==> src/rtl/syscall_responder.sv <==
// syscall_responder: services EX-stage SYSCALLs (display hex/dec, halt, pause); optional SYSCALL_DECIMAL_EN adds BCD conversion
//   Ports: clk, rst_n (async, active low), syscall_en, data_v0/data_a0 (service code/argument),
//   resume (board level) -> stall (comb), halt, display_data, display_valid (1-cycle pulse), syscall_count (wraps).
module syscall_responder #(
  parameter int          COUNT_WIDTH = 16,
  parameter logic [31:0] HEX_CODE    = 32'd34,
  parameter logic [31:0] DEC_CODE    = 32'd1,
  parameter logic [31:0] HALT_CODE   = 32'd10,
  parameter logic [31:0] PAUSE_CODE  = 32'd50
) (
  input  logic                   clk,
  input  logic                   rst_n,
  input  logic                   syscall_en,
  input  logic [31:0]            data_v0,
  input  logic [31:0]            data_a0,
  input  logic                   resume,
  output logic                   stall,
  output logic                   halt,
  output logic [31:0]            display_data,
  output logic                   display_valid,
  output logic [COUNT_WIDTH-1:0] syscall_count
);
  typedef enum logic [2:0] {
    IDLE,
    EXEC,
`ifdef SYSCALL_DECIMAL_EN
    CONVERT,
`endif
    PAUSED,
    HALTED
  } state_t;
  state_t                 state_q, state_d;
  logic [31:0]            v0_q, v0_d, a0_q, a0_d, data_q, data_d;
  logic [COUNT_WIDTH-1:0] count_q, count_d;
  logic                   valid_q, valid_d, resume_q;
`ifdef SYSCALL_DECIMAL_EN
  logic [31:0]            bcd_q, bcd_d, bcd_adj;
  logic [4:0]             bit_q, bit_d;
`endif
  always_comb begin
    state_d = state_q;
    v0_d    = v0_q;
    a0_d    = a0_q;
    data_d  = data_q;
    count_d = count_q;
    valid_d = 1'b0;
`ifdef SYSCALL_DECIMAL_EN
    bcd_d   = bcd_q;
    bit_d   = bit_q;
    bcd_adj = bcd_q;
    for (int i = 0; i < 8; i++)
      bcd_adj[4*i+:4] = bcd_q[4*i+:4] >= 4'd5 ? bcd_q[4*i+:4] + 4'd3 : bcd_q[4*i+:4];
`endif
    case (state_q)
      IDLE: if (syscall_en) begin
        v0_d    = data_v0;
        a0_d    = data_a0;
        count_d = count_q + 1'b1;
        state_d = EXEC;
      end
      EXEC: begin
        state_d = IDLE;
        if (v0_q == HALT_CODE) state_d = HALTED;
        else if (v0_q == PAUSE_CODE) state_d = PAUSED;
`ifdef SYSCALL_DECIMAL_EN
        else if (v0_q == DEC_CODE) begin
          state_d = CONVERT;
          bcd_d   = '0;
          bit_d   = '0;
        end
        else if (v0_q == HEX_CODE) begin
`else
        else if (v0_q == HEX_CODE || v0_q == DEC_CODE) begin
`endif
          data_d  = a0_q;
          valid_d = 1'b1;
        end
      end
`ifdef SYSCALL_DECIMAL_EN
      // Only 8 digits are displayed, so the digit overflow recirculates into the spent binary shifter.
      CONVERT: begin
        bcd_d = {bcd_adj[30:0], a0_q[31]};
        a0_d  = {a0_q[30:0], bcd_adj[31]};
        bit_d = bit_q + 5'd1;
        if (bit_q == 5'd31) begin
          state_d = IDLE;
          data_d  = bcd_d;
          valid_d = 1'b1;
        end
      end
`endif
      PAUSED: if (resume && !resume_q) state_d = IDLE;
      HALTED: state_d = HALTED;
      default: state_d = IDLE;
    endcase
  end
  always_ff @(posedge clk or negedge rst_n) begin
    if (!rst_n) begin
      state_q  <= IDLE;
      v0_q     <= '0;
      a0_q     <= '0;
      data_q   <= '0;
      count_q  <= '0;
      valid_q  <= 1'b0;
      resume_q <= 1'b0;
`ifdef SYSCALL_DECIMAL_EN
      bcd_q    <= '0;
      bit_q    <= '0;
`endif
    end else begin
      state_q  <= state_d;
      v0_q     <= v0_d;
      a0_q     <= a0_d;
      data_q   <= data_d;
      count_q  <= count_d;
      valid_q  <= valid_d;
      resume_q <= resume;
`ifdef SYSCALL_DECIMAL_EN
      bcd_q    <= bcd_d;
      bit_q    <= bit_d;
`endif
    end
  end
  assign stall         = (syscall_en && state_q == IDLE) || state_q != IDLE;
  assign halt          = state_q == PAUSED || state_q == HALTED;
  assign display_data  = data_q;
  assign display_valid = valid_q;
  assign syscall_count = count_q;
endmodule
==> config.mk <==
export PLATFORM = ihp-sg13g2
export DESIGN_NAME = syscall_responder
export DESIGN_NICKNAME = d
export VERILOG_FILES = /design/src/rtl/syscall_responder.sv
export SDC_FILE = /design/constraint.sdc
export NUM_CORES = 1
export LEC_CHECK = 0
export ABC_CLOCK_PERIOD_IN_PS = 1800
export BUFFER_PORTS_ARGS = -buffer_cell sg13g2_buf_4
export CAP_MARGIN = 30
export CORE_MARGIN = 20
export CORE_UTILIZATION = 40
export CTS_CLUSTER_SIZE = 6
export DETAILED_ROUTE_END_ITERATION = 10
export PLACE_DENSITY = 0.72
export REMOVE_ABC_BUFFERS = 1
export SETUP_SLACK_MARGIN = 0.5
export SLEW_MARGIN = 10
export SYNTH_ARGS = -nofsm -noshare
export SYNTH_HDL_FRONTEND = slang
export SYNTH_SLANG_ARGS = --single-unit
==> constraint.sdc <==
create_clock -name clk -period 1.8 [get_ports clk]
set_input_delay 0.18 -clock clk [delete_from_list [all_inputs] [get_ports clk]]
set_output_delay 0.18 -clock clk [all_outputs]
set_load 0.03 [all_outputs]
== Word level (Yosys, flattened, before mapping) ==
Index checks and enable logic that the tools add are counted.

* Output and inout port bits: 51
* Register bits: 117
* Bits of input ports: 68
* Logic and storage cells: 39

* Add/sub/neg operators: 1
* Multiplexer cells: 9
* Reduce and logical (&&, ||, !) cells: 11
* Equal/unequal tests: 9
* Bitwise logic cells: 2

{| class="wikitable"
|+ Operator list
! cell !! number
|-
| equality test 32 x 6 -> 1 bit (second input constant) || 2
|-
| equality test 32 x 1 -> 1 bit (second input constant) || 1
|-
| equality test 32 x 4 -> 1 bit (second input constant) || 1
|-
| adder 16 x 1 -> 16 bit (second input constant) || 1
|-
| case mux 3 bit (4 select lines) || 1
|-
| equality test 3 x 2 -> 1 bit (second input constant) || 2
|-
| two-way mux 3 bit || 2
|-
| two-way mux 1 bit || 4
|-
| two-way mux 2 bit || 2
|-
| inequality test 2 bit (second input constant) || 2
|-
| AND reduction 2 bit || 2
|-
| AND reduction 4 bit || 1
|-
| equality test 3 x 1 -> 1 bit (second input constant) || 1
|-
| zero test 3 bit || 1
|-
| logical OR 1 bit || 3
|-
| nonzero test 3 bit || 1
|-
| logical AND 1 bit || 2
|-
| inverter 1 bit || 2
|-
| zero test 1 bit || 1
|}

== Longest topological paths before layout ==
Gate-level depths: netlist (run 1).

* Depth after elaboration: 6
* Mapped depth: 6
* Mapped depth without buffers: 4

== Least setup slack after synthesis (run 1) ==
Ideal clock, no wire load.

* Kind: flip-flop to flip-flop
* From: register state_q[1]
* To: register data_q[10], in the netlist display_data[10]
* Arrival: 1307 ps
* Library setup time: 122 ps
* Period minus slack after synthesis: 1430 ps
* Stages on the path, launching flop included: 6
* Buffers on the path: 1
* Required time: 1678 ps
* Slack: 370 ps
* Cells stage by stage: dfrbpq_1 > nor4_2 > nand4_1 > nor4_2 > buf_8 > mux2_1

* Longest elaborated chain between the ends: 2

{| class="wikitable"
|+ Ends and longest elaborated chain
! element !! line !! RTL
|-
| start, declared || 32 || <nowiki>state_t state_q, state_d;</nowiki>
|-
| start signal, assigned || 111 || <nowiki>state_q <= state_d;</nowiki>
|-
| equality test 3 x 1 -> 1 bit || 54 || <nowiki>case (state_q)</nowiki>
|-
| AND reduction 4 bit (no line) || -- ||
|-
| end signal, assigned || 114 || <nowiki>data_q <= data_d;</nowiki>
|-
| end, declared || 33 || <nowiki>logic [31:0] v0_q, v0_d, a0_q, a0_d, data_q, data_d;</nowiki>
|}

No other way between the ends.
A chain may end at the register's enable or synchronous reset.

== Worst setup path after layout (run 1) ==
* From: register v0_q[19]
* To: register data_q[23], in the netlist display_data[23]

* Longest elaborated chain between the ends: 3
* Elaborated cells on any way between the ends: 8
* Those cells by class: 4 x eq/ne; 2 x bitwise; 2 x reduce/logical

{| class="wikitable"
|+ Ends and longest elaborated chain
! element !! line !! RTL
|-
| start, declared || 33 ||
|-
| start signal, assigned || 112 || <nowiki>v0_q <= v0_d;</nowiki>
|-
| equality test 32 x 6 -> 1 bit, or another cell as far along || 73 || <nowiki>else if (v0_q == HEX_CODE || v0_q == DEC_CODE) begin</nowiki>
|-
| logical OR 1 bit or inverter 1 bit (tied branches) || -- ||
|-
| AND reduction 4 bit (no line) (*) || -- ||
|}

Every way passes the cells marked *; elsewhere a longest branch is shown, timed or not.

==> results, run 1 <==
- The initial DRC count is 102.
- The number of antenna violations at the first check in global routing is 0.
- For this block, the routed nets add up to approximately 16000 um of wire.
- The combined area of all synthesized cells is approximately 8500 um2.
- Counting every sink on the clock net gives about 120.
- The worst clock skew is ~0.013 ns.
- Of the total power, combinational logic draws 7.9%.
- The run finished, with violations left.
- For this configuration, the core starts out at a cell density of between 40% and 50%.
- In this run the tool buffered the top-level ports with roughly 120 buffer cells.
- In this run the remaining antenna-violating nets after routing total 0.
- The global placement routability congestion is 0.532.
- Measured along the x axis, the die boundary spans approximately 190 um.
- Of the post-synthesis cell area, the part taken by muxes is about 20%.
- At the later pin of the worst-skew pair, clock insertion delay measures 0.36 ns.
- The top cell types in the final layout, fill and taps aside, are buf_4 (120), dfrbpq_1 (112), mux2_1 (91), dlygate4sd3_1 (41), buf_8 (40).
- The largest net degree at the start of global routing is 17.
- The cell at the root of the clock tree is buf_8.
- The peak ir drop on the vdd network is 0.00804 V.
- The post-route netlist has a little over a third of its cells at a drive strength greater than 1.
- The number of setup violations in the final report is 0.
- The worst-path maximum fanout is 8.
- The register area share after synthesis is around two thirds.
- By area, the combinational part of the netlist is dominated by multiplexers.
- Of the total power, the share spent switching nets is 17.1%.
- The number of register bits inferred by synthesis is roughly 120.
- The area share of xor/xnor cells in the synthesized design is about 2.7%.
- The required time of the worst setup path is between 2 and 2.5 ns.
- The design area is between 10000 and 15000 um2.
- The static power due to leakage is just over 0.6 uW.
- The relative slew slack is between 90% and 100%.
- The floorplan core area is 20300 um2.
- After layout, the worst setup slack is between 0.5 and 0.6 ns.
- The Metal3 wire length is 7310 um.
- The first-pass GRT wire length is 24100 um.
- The number of clock buffers added by TritonCTS is 49.
- The overall routing resource usage is about 6.3%.
- The number of detailed-routing iterations run before antenna repair is 4.
- The I/O pin total is 119.
- The clock period could shrink to 1.27 ns.
- Ranked by total cell area, the synthesized netlist is headed by dfrbpq_1 (67%), mux2_1 (20%), xnor2_1 (2.2%).
- STA classifies the critical path startpoint as a flop.
- The cell taking the most area after synthesis is dfrbpq_1.
- The CTS tree is done.
- The final reports fail on fanout limit.
- Clock-pin slew was measured on the worst setup and hold paths at approximately 0.020 ns.
- The Yosys warning count is 1.
- For the pin with the worst max-slew slack, the measured transition is around 0.23 ns.
- The number of antenna diodes in the final layout is 0.
- The worst hold path class is in2reg.
- The layout overhead on the synthesized area is 51.6%.
- The flip-flop cell with the highest count after synthesis is dfrbpq_1.
- Derived from the worst setup path, the maximum achievable clock frequency is 786 MHz.
- Setup repair after global routing could not meet its margin everywhere.
- The category of the critical setup timing path is reg2reg.
- Wire segments on Metal4 add up to ~64 um in the final route.
- From bottom edge to top edge, the die measures 185 um.
- The fill cell total of the finished layout is approximately 890.
- The net count reported at finish is around 620.
- The power density over the cells is about 650 nW/um2.
- The netlist uses 25 different library cells.
- The cell area after placement is a little over 10000 um2.
- Detailed placement finished with a half-perimeter wire length of 11600 um.
- The gate count of the mapped netlist is around 300.
- The Metal2 wire length is a little under 9000 um.
- The top routing layer in use is Metal4.
- The cell row count is 37.
- The floorplan step defined a die boundary enclosing ~34000 um2.
- The post-detailed-route wirelength per cell is about 29 um.
- After synthesis, the largest area contributor takes up between 60% and 70% of total cell area.
- In this run the deepest clock path goes through 3 buffers.
- The relative contribution of the clock network to total power is a little over two fifths.
- The count of final max-slew check failures is 0.
- After detailed routing, the number of vias per cell comes to between 5 and 6.
- The data arrival time at the worst-slack endpoint is about 1.5 ns.
- The mean cell area of the mapped netlist is ~28 um2.
- The endpoint type of the worst setup path is a flop.
- The max-capacitance violation count is 0.
- The via count is a little over 3000.
- The share of the synthesized area in compound gates (AO/OA/AOI/OAI) is 0.686%.
- The number of DRC violations after detailed routing is 0.
- The number of global-route vias before repair is 3364.
- The minimum setup slack after placement is 0.314 ns.
- The max-fanout violation count is 1.
- The worst path uses 70.7% of the clock period.
- The simple-gate area share of the yosys netlist is roughly 6.8%.
- The flow inserted 0 tap cells.
- The share of the core filled with cells is between 60% and 70%.
- The H-tree was split into 5 levels.
- For this design the total switching power over the nets is ~1400 uW.
- The total congestion overflow is 0.
- The final count of hold timing violations is 0.
- The part of the total power dissipated in sequential elements is 48.1%.
- The internal power contribution is a little under 7000 uW.
- In the final layout, the multi-input gates occupy around 2600 um2.
- The sequential cell area is 5690 um2.
- The most common cell after layout, fill and taps aside is buf_4.
==> worst paths after layout <==
path / slack (ns) / start / cells after the start / end
min in group asynchronous: 0.03 / rst_n / 1 / a0_q[10]
max reg2reg: 0.53 / v0_q[19] / 7 / display_data[23]
max: 0.53 / v0_q[19] / 7 / display_data[23]
max in group asynchronous: 1.24 / rst_n / 3 / display_data[19]
min: 0.02 / data_a0[29] / 2 / a0_q[29]
min reg2reg: 0.28 / syscall_count[15] / 1 / syscall_count[15]
==> what timing repair did <==
action,4_1_cts,5_1_grt
pin swaps,6,5
gates resized for setup,7,17
endpoints found under the hold margin,10,31
endpoints found under the setup margin,36,51
setup buffers,7,2
hold buffers,10,31
==> kinds of logic (layout without fill, tap and decap cells) <==
logic type,count (synthesis),after routing
AOI/OAI and AO/OA,6,6
xor gates and xnor gates,16,16
buffers and inverters,18,274
DFF,116,116
muxes,95,95
and+or+nand+nor,50,50
==> state kept, by name (all words and copies together) (netlist names) <==
name	count
a0_q	32
display_data	32
v0_q	32
syscall_count	16
state_q	2
display_valid	1
resume_q	1
==> Yosys cell counts (4+ instances only) <==
master / count
and2_1: 4
buf_1: 10
dfrbpq_1: 116
inv_1: 5
mux2_1: 91
mux2_2: 4
nand2_1: 7
nand2b_1: 5
nand3_1: 6
nand4_1: 8
nor4_2: 8
xnor2_1: 13
==> power groups by stage <==
stage / Clock, uW / Sequential, uW / Combinational [uW]
4_1_cts: 3700 / 4010 / 624
3_3_place_gp: 0 / 4010 / 593
2_1_floorplan: 0 / 4070 / 284
3_5_place_dp: 0 / 4030 / 600
6_report: 3660 / 4010 / 660
5_1_grt: 3840 / 4030 / 714
==> cell type report <==
type,instances,area share (%)
sequential,116,44.4
inverter,5,0.212
multi-input combinational,167,20.4
clock buffer,49,11.7
clock inverter,12,0.510
timing repair buffer,208,22.7
==> through the flow <==
stage | total power, uW | hold WS, ns | TNS, ns | instances
after CTS | 8330 | 0.000264 | 0 | 524
after detailed placement | 4630 | 0.277 | 0 | 446
after floorplan | 4350 | 0.212 | -94.14 | 288
after global routing | 8590 | 0.00000921 | 0 | 557
after global placement | 4610 | 0.274 | 0 | 446
final | 8330 | 0.0187 | 0 | 557
==> worst max-delay path, cell delays in order (launching register included) <==
cell,delay [ns]
dfrbpq_2,0.18
nor4_2,0.16
nand4_1,0.14
buf_2,0.12
nor4_2,0.15
buf_8,0.14
buf_8,0.09
mux2_1,0.16
==> metal layers <==
metal	up-vias	global-route usage (%)
Metal5	-	0
Metal2	1360	15.1
Metal1	1675	-
Metal4	0	0
Metal3	14	10.5
Power figures use the tool's default switching activity.
==> inputs of run 2 (changes only) <==
- ABC_CLOCK_PERIOD_IN_PS: 1800 -> 1000
- PLACE_DENSITY: 0.72 -> 0.74
- clock period: 1.8 -> 1 ns (I/O delays scaled with it)
==> run 2 against run 1 <==
The run ends with fanout limit, setup timing unresolved. Worst hold slack better by 0.028 ns. Combinational power increased to 3.3 times the previous value. Critical endpoint is now display_data[0]. Die area stayed put. Clock-buffer cell count is the same. Global-route usage is 1.7 points higher. Total power increased by 92%.
==> results, run 2 (synthesis results as in run 1) <==
- The flow ran to the end, but the final reports show violations.
- The final reports fail on fanout limit, setup timing.
- The static power due to leakage is 0.526 uW (-14%).
- The maximum achievable frequency is 759 MHz (-3.4%).
- The global placement routability congestion was 0.537 (+0.98%).
- The power density over the cells is 1040 nW/um2 (+59%).
- The cell at the root of the clock tree is buf_8.
- The number of buffers inserted by port buffering was 118 (unchanged).
- Setup repair after global routing could not meet its margin everywhere.
- The largest net degree at the start of global routing was 17 (unchanged).
- The number of levels the H-tree was split into was 5 (unchanged).
- The clock edge transition at the registers on the reported setup and hold paths is 0.02 ns (about the same).
- The minimum setup slack after placement came to -0.337 ns (-0.650 ns).
- The total congestion overflow is 0 (unchanged).
- The overall routing resource usage is 8.02% (+1.7 points).
- The number of well taps came to 0 (unchanged).
- The I/O pin total is 119 (unchanged).
- The number of placed instances, taps included is 505 (+13%).
- The portion of the clock cycle consumed by the worst path in the final layout was 132% (+61 points).
- The number of antenna violations at the first check in global routing was 0 (unchanged).
- The first-pass GRT wire length is 30600 um (+27%).
- The final critical-path required period is 1.32 ns (+0.0449 ns).
- The measured slew at the worst slew-check pin is 0.185 ns (-0.0457 ns).
- The number of global-route vias before repair is 4110 (+22%).
- The max-fanout violation count is 1 (unchanged).
- The number of cells in the finished layout apart from fillers was 693 (+24%).
- The top cell types in the final layout, fill and taps aside, are buf_1 (105), buf_8 (98), mux2_1 (91), buf_4 (69).
- The relative slew slack is 92.6% (+1.8 points).
- The clock latency at the later pin of the worst-skew pair was 0.36 ns (about the same).
- The total inserted antenna cells is 0 (unchanged).
- The total power consumption of the routed design is 16000 uW (+92%).
- The data arrival time at the worst-slack endpoint came to 1.55 ns (+0.04 ns).
- The number of sinks driven by the clock tree was 116 (unchanged).
- The layout overhead on the synthesized area is 82.8%.
- The average via count per standard cell is 5.34 (-2.4%).
- The type of origin of the critical path is a flop.
- The width of the die is 185 um (unchanged).
- The floorplan core area came to 20300 um2 (unchanged).
- The final count of hold timing violations is 0 (unchanged).
- The net count reported at finish was 751 (+22%).
- The total CTS buffers is 49 (unchanged).
- The half-perimeter wire length after detailed placement was 12300 um (+5.7%).
- The area of the die came to 34400 um2 (unchanged).
- The max-capacitance violation count is 0 (unchanged).
- Leaving out fill and tap cells, the most frequent cell in the layout is buf_1.
- The starting density of the core is 41.7% (unchanged).
- The number of setup violations in the final report was 116 (+116).
- The cell row count is 37 (unchanged).
- The number of DRC violations after detailed routing is 0 (unchanged).
- The share of the core filled with cells is 76.2% (+13 points).
- The via count came to 3701 (+21%).
- The count of final max-slew check failures was 0 (unchanged).
- The worst hold path class is in2reg.
- The number of buffers on the longest clock path is 3 (unchanged).
- The floorplan die height is 185 um (unchanged).
- The residual antenna-violating net count after detailed routing is 0 (unchanged).
- The number of detailed-routing iterations run before antenna repair came to 4 (unchanged).
- TritonCTS built the clock tree.
- The required time of the worst setup path is 1.24 ns (-0.79 ns).
- The worst-path maximum fanout is 8 (unchanged).
- The worst-case setup margin in the final layout is -0.317 ns (-0.845 ns).
- The fraction of final layout cells with drive strength greater than 1 is 42.7% (+6.6 points).
- The total wirelength of the detailed-routed design came to 20500 um (+26%).
- The worst clock skew is 0.00592 ns (-0.00756 ns).
- The worst setup path is captured at a flop.
- The critical path is of the reg2reg type.
- The initial DRC count came to 103 (+0.98%).
- The post-detailed-route wirelength per cell came to 29.6 um (+1.0%).
- The peak ir drop on the vdd network is 0.0238 V (+200%).
==> run 2: layout make-up <==
type | instances | area, um2
timing repair buffer | 344 | 5420
sequential | 116 | 5770
inverter | 5 | 27.2
fill | 673 | 4830
clock inverter | 12 | 65.3
clock buffer | 49 | 1500
multi-input combinational | 167 | 2660
==> run 2: path summary, 6_finish.rpt <==
path | slack [ns] | to | from | depth (start not counted)
worst min register to register | 0.29 | syscall_count[7] | syscall_count[7] | 1
max in group asynchronous | 0.64 | syscall_count[1] | rst_n | 3
worst min-delay path | 0.05 | state_q[1] | resume | 3
worst max register to register | -0.32 | display_data[0] | state_q[1] | 6
min in group asynchronous | 0.09 | a0_q[29] | rst_n | 2
worst max-delay path | -0.32 | display_data[0] | state_q[1] | 6
==> run 2: stage by stage <==
step / cell area, um2 / hold slack [ns] / setup TNS [ns]
final: 15400 / 0.0469 / -23.36
after floorplan: 8310 / 0.132 / -179.46
after global placement: 11000 / 0.201 / -15.94
after detailed placement: 11000 / 0.203 / -18.71
after CTS: 15100 / 0.0450 / -21.70
after global routing: 15400 / 0.0449 / -29.39
==> run 2: metal layers <==
layer / track usage [%] / wire length, um / up-vias
Metal2: 22.2 / 12400 / 1705
Metal4: 0 / 145 / 0
Metal1: - / - / 1966
Metal5: 0 / 0 / -
Metal3: 11.2 / 7910 / 30
==> run 2: worst max-delay path: stages, from the launching register on <==
cell      delay, ns
dfrbpq_2       0.19
nor4_2         0.18
nand4_1        0.20
nor4_2         0.21
buf_8          0.15
buf_8          0.09
mux2_2         0.18
==> run 2: timing repair <==
| item | in CTS | in global routing |
|---|---|---|
| hold endpoints to repair | 66 | 0 |
| hold buffers | 66 | 0 |
| setup endpoints to repair | 166 | 166 |
| pin swaps | 20 | 5 |
| setup buffers | 48 | 13 |
| resized for setup | 151 | 24 |
==> run 2: power breakdown <==
part | total, uW | switching (uW) | internal, uW
Combinational | 2170 | 757 | 1410
Sequential | 7210 | 237 | 6970
Clock | 6620 | 1850 | 4760
==> inputs of run 3 (changes only) <==
- BUFFER_PORTS_ARGS: -buffer_cell sg13g2_buf_4 -> default
- DONT_BUFFER_PORTS: default -> 1
- PLACE_DENSITY: 0.74 -> 0.67
==> run 3 against run 2 <==
The run ends with hold timing, fanout limit, setup timing unresolved. Sequential cell count unchanged. Register-to-register slack improved by 0.03 ns. Sequential share of layout area increased by 7.0 points. Non-clock buffer count decreased by 170. Final area decreased by 16%. Setup slack improved by 0.030 ns. Core utilization decreased by 12 points. Cell count decreased by 25%. Total power decreased by 3.2%. Clock-buffer cell count unchanged. Clock skew increased by 0.0038 ns. First-iteration DRC count increased by 30%. Critical path type unchanged. Largest power group unchanged. Highest routed layer unchanged.
==> results, run 3 (synthesis results as in run 1) <==
- The flow ran to the end, but the final reports show violations.
- The final reports fail on hold timing, fanout limit, setup timing.
- The Metal3 wire length is 6800 um (-14%).
- The root buffer cell chosen for the clock tree is buf_8.
- The cell row count is 37 (unchanged).
- The total CTS buffers is 49 (unchanged).
- The clock latency at the later pin of the worst-skew pair is 0.36 ns (about the same).
- The data arrival time at the worst-slack endpoint was 1.53 ns (-0.02 ns).
- The maximum achievable frequency is 777 MHz (+2.3%).
- The measured slew at the worst slew-check pin is 0.168 ns (-0.0166 ns).
- The worst clock skew is 0.00971 ns (+0.00379 ns).
- The total power consumption of the routed design came to 15500 uW (-3.2%).
- The relative contribution of combinational cells to total power came to 10.7% (-2.9 points).
- The layout overhead on the synthesized area is 54.1%.
- The number of sinks driven by the clock tree is 116 (unchanged).
- The floorplan die height was 185 um (unchanged).
- The area of the die was 34400 um2 (unchanged).
- The number of global-route vias before repair is 3310 (-19%).
- The I/O pin total is 119 (unchanged).
- The number of levels the H-tree was split into was 5 (unchanged).
- The relative contribution of the clock network to total power is 42.8% (+1.4 points).
- The post-detailed-route wirelength per cell came to 31.8 um (+7.7%).
- The required time of the worst setup path came to 1.24 ns (about the same).
- The library cells used most frequently in the layout, excluding fill and tap cells, are mux2_1 (91), dlygate4sd3_1 (65), dfrbpq_1 (64), buf_8 (61), buf_1 (55).
- The initial DRC count is 134 (+30%).
- The worst-path maximum fanout is 8 (unchanged).
- The min-delay analysis places its worst path in the category in2async.
- The portion of the clock cycle consumed by the worst path in the final layout is 129% (-3.0 points).
- The internal power contribution was 12800 uW (-2.4%).
- The half-perimeter wire length after detailed placement was 10500 um (-14%).
- The Metal2 wire length was 9650 um (-22%).
- The hold buffer count at cts came to 65 (-1.5%).
- The worst hold slack is -0.155 ns (-0.201 ns).
- The overall routing resource usage is 6.51% (-1.5 points).
- The total inserted antenna cells came to 0 (unchanged).
- The final critical-path required period was 1.29 ns (-0.0296 ns).
- The residual antenna-violating net count after detailed routing is 0 (unchanged).
- The type of origin of the critical path is a flop.
- The number of well taps is 0 (unchanged).
- The via count is 3000 (-19%).
- The fraction of final layout cells with drive strength greater than 1 came to 33.8% (-8.9 points).
- The total net switching power was 2660 uW (-6.6%).
- The net count reported at finish is 581 (-23%).
- The endpoint type of the worst setup path is a flop.
- The starting density of the core is 41.7% (unchanged).
- The number of DRC violations after detailed routing is 0 (unchanged).
- The part of the total power dissipated in sequential elements is 46.5% (+1.4 points).
- The power density over the cells is 1190 nW/um2 (+15%).
- The clock edge transition at the registers on the reported setup and hold paths came to 0.03 ns (about the same).
- Setup repair after global routing could not meet its margin everywhere.
- The number of buffers on the longest clock path came to 3 (unchanged).
- The switching portion of total power came to 17.1% (-0.64 points).
- The category of the critical setup timing path is reg2reg.
- The total congestion overflow is 0 (unchanged).
- The global placement routability congestion was 0.521 (-3.0%).
- The static power due to leakage was 0.621 uW (+18%).
- The number of setup violations in the final report is 115 (-0.86%).
- The largest net degree at the start of global routing is 117 (+100).
- The average via count per standard cell came to 5.74 (+7.4%).
- The most common cell after layout, fill and taps aside is mux2_1.
- The number of buffers inserted by port buffering was 0 (-100%).
- The final count of hold timing violations came to 116 (+116).
- The count of final max-slew check failures is 0 (unchanged).
- The CTS tree is done.
- The max-fanout violation count is 1 (unchanged).
- The sum of Metal4 wire segment lengths after detailed routing is 192 um (+32%).
- The peak ir drop on the vdd network is 0.0110 V (-54%).
- The width of the die was 185 um (unchanged).
- The first-pass GRT wire length is 24700 um (-19%).
- The floorplan core area is 20300 um2 (unchanged).
- The worst-case setup margin in the final layout came to -0.288 ns (+0.0296 ns).
- The max-capacitance violation count is 0 (unchanged).
- The relative slew slack is 93.3% (+0.66 points).
- The number of antenna violations at the first check in global routing is 0 (unchanged).
- The total wirelength of the detailed-routed design was 16600 um (-19%).
- The number of detailed-routing iterations run before antenna repair was 4 (unchanged).
==> run 3: cell types whose count changed in the layout (fill, tap and decap cells not counted) <==
| cell | before | now |
|---|---|---|
| dlygate4sd3_1 | 66 | 65 |
| dfrbpq_1 | 66 | 64 |
| buf_16 | 35 | 34 |
| nor4_1 | 0 | 1 |
| buf_2 | 20 | 8 |
| a21oi_1 | 1 | 2 |
| nor4_2 | 10 | 9 |
| buf_8 | 98 | 61 |
| a21oi_2 | 1 | 0 |
| buf_4 | 69 | 0 |
| dfrbpq_2 | 50 | 52 |
| buf_1 | 105 | 55 |
==> run 3: repair_timing <==
action / CTS / global route
hold endpoints to repair: 183 / 91
setup endpoints to repair: 166 / 166
pin swaps: 11 / 14
setup buffers: 15 / 8
gates resized for setup: 133 / 23
==> run 3: path summary, 6_finish.rpt <==
path,startpoint,to,slack (ns),depth (start not counted)
setup / recovery,v0_q[13],display_data[16],-0.29,6
setup reg to reg,v0_q[13],display_data[16],-0.29,6
hold reg to reg,a0_q[30],display_data[30],0.31,1
min in group clk,syscall_en,syscall_count[4],0.03,4
max in group asynchronous,rst_n,v0_q[1],1.05,0
hold / removal,rst_n,a0_q[22],-0.15,0
==> run 3: critical path, cell delays in order, from the launching register on <==
cell,delay [ns]
dfrbpq_1,0.18
nor4_2,0.18
nand4_1,0.18
nor4_2,0.21
buf_8,0.15
buf_2,0.10
mux2_1,0.16
==> run 3: final cells by class <==
cell class              instances  area, um2
repair buffers                174       3010
fillers                       831       7250
inverters                       5       27.2
flip-flops and latches        116       5780
multi-input cells             167       2640
clock buffers                  49       1500
clock inverters                12       65.3
==> run 3: layer usage <==
layer | global-route usage [%] | vias to the layer above | share of wire [%]
Metal5 | 0 | - | 0
Metal4 | 0 | 0 | 1.2
Metal3 | 9.68 | 19 | 41
Metal2 | 17.2 | 1375 | 58
Metal1 | - | 1606 | -
==> run 3: metrics by stage <==
| stage | std cells | util (%) | cell area, um2 | TNS (ns) | setup slack, ns |
|---|---|---|---|---|---|
| 2_1_floorplan | 288 | - | 8310 | -179.46 | -2.07 |
| 3_3_place_gp | 374 | 45.5 | 9220 | -24.16 | -0.313 |
| 3_5_place_dp | 374 | 45.5 | 9220 | -23.73 | -0.320 |
| 4_1_cts | 515 | 62.4 | 12700 | -23.83 | -0.285 |
| 5_1_grt | 523 | 64.3 | 13000 | -30.72 | -0.361 |
| 6_report | 523 | 64.3 | 13000 | -22.31 | -0.288 |
==> run 3: power by group through the flow <==
stage	combinational, uW	sequential (uW)	clock [uW]
2_1_floorplan	510	7320	0
3_3_place_gp	974	7160	0
3_5_place_dp	994	7170	0
4_1_cts	1530	7190	6690
5_1_grt	1760	7250	6980
6_report	1660	7200	6630
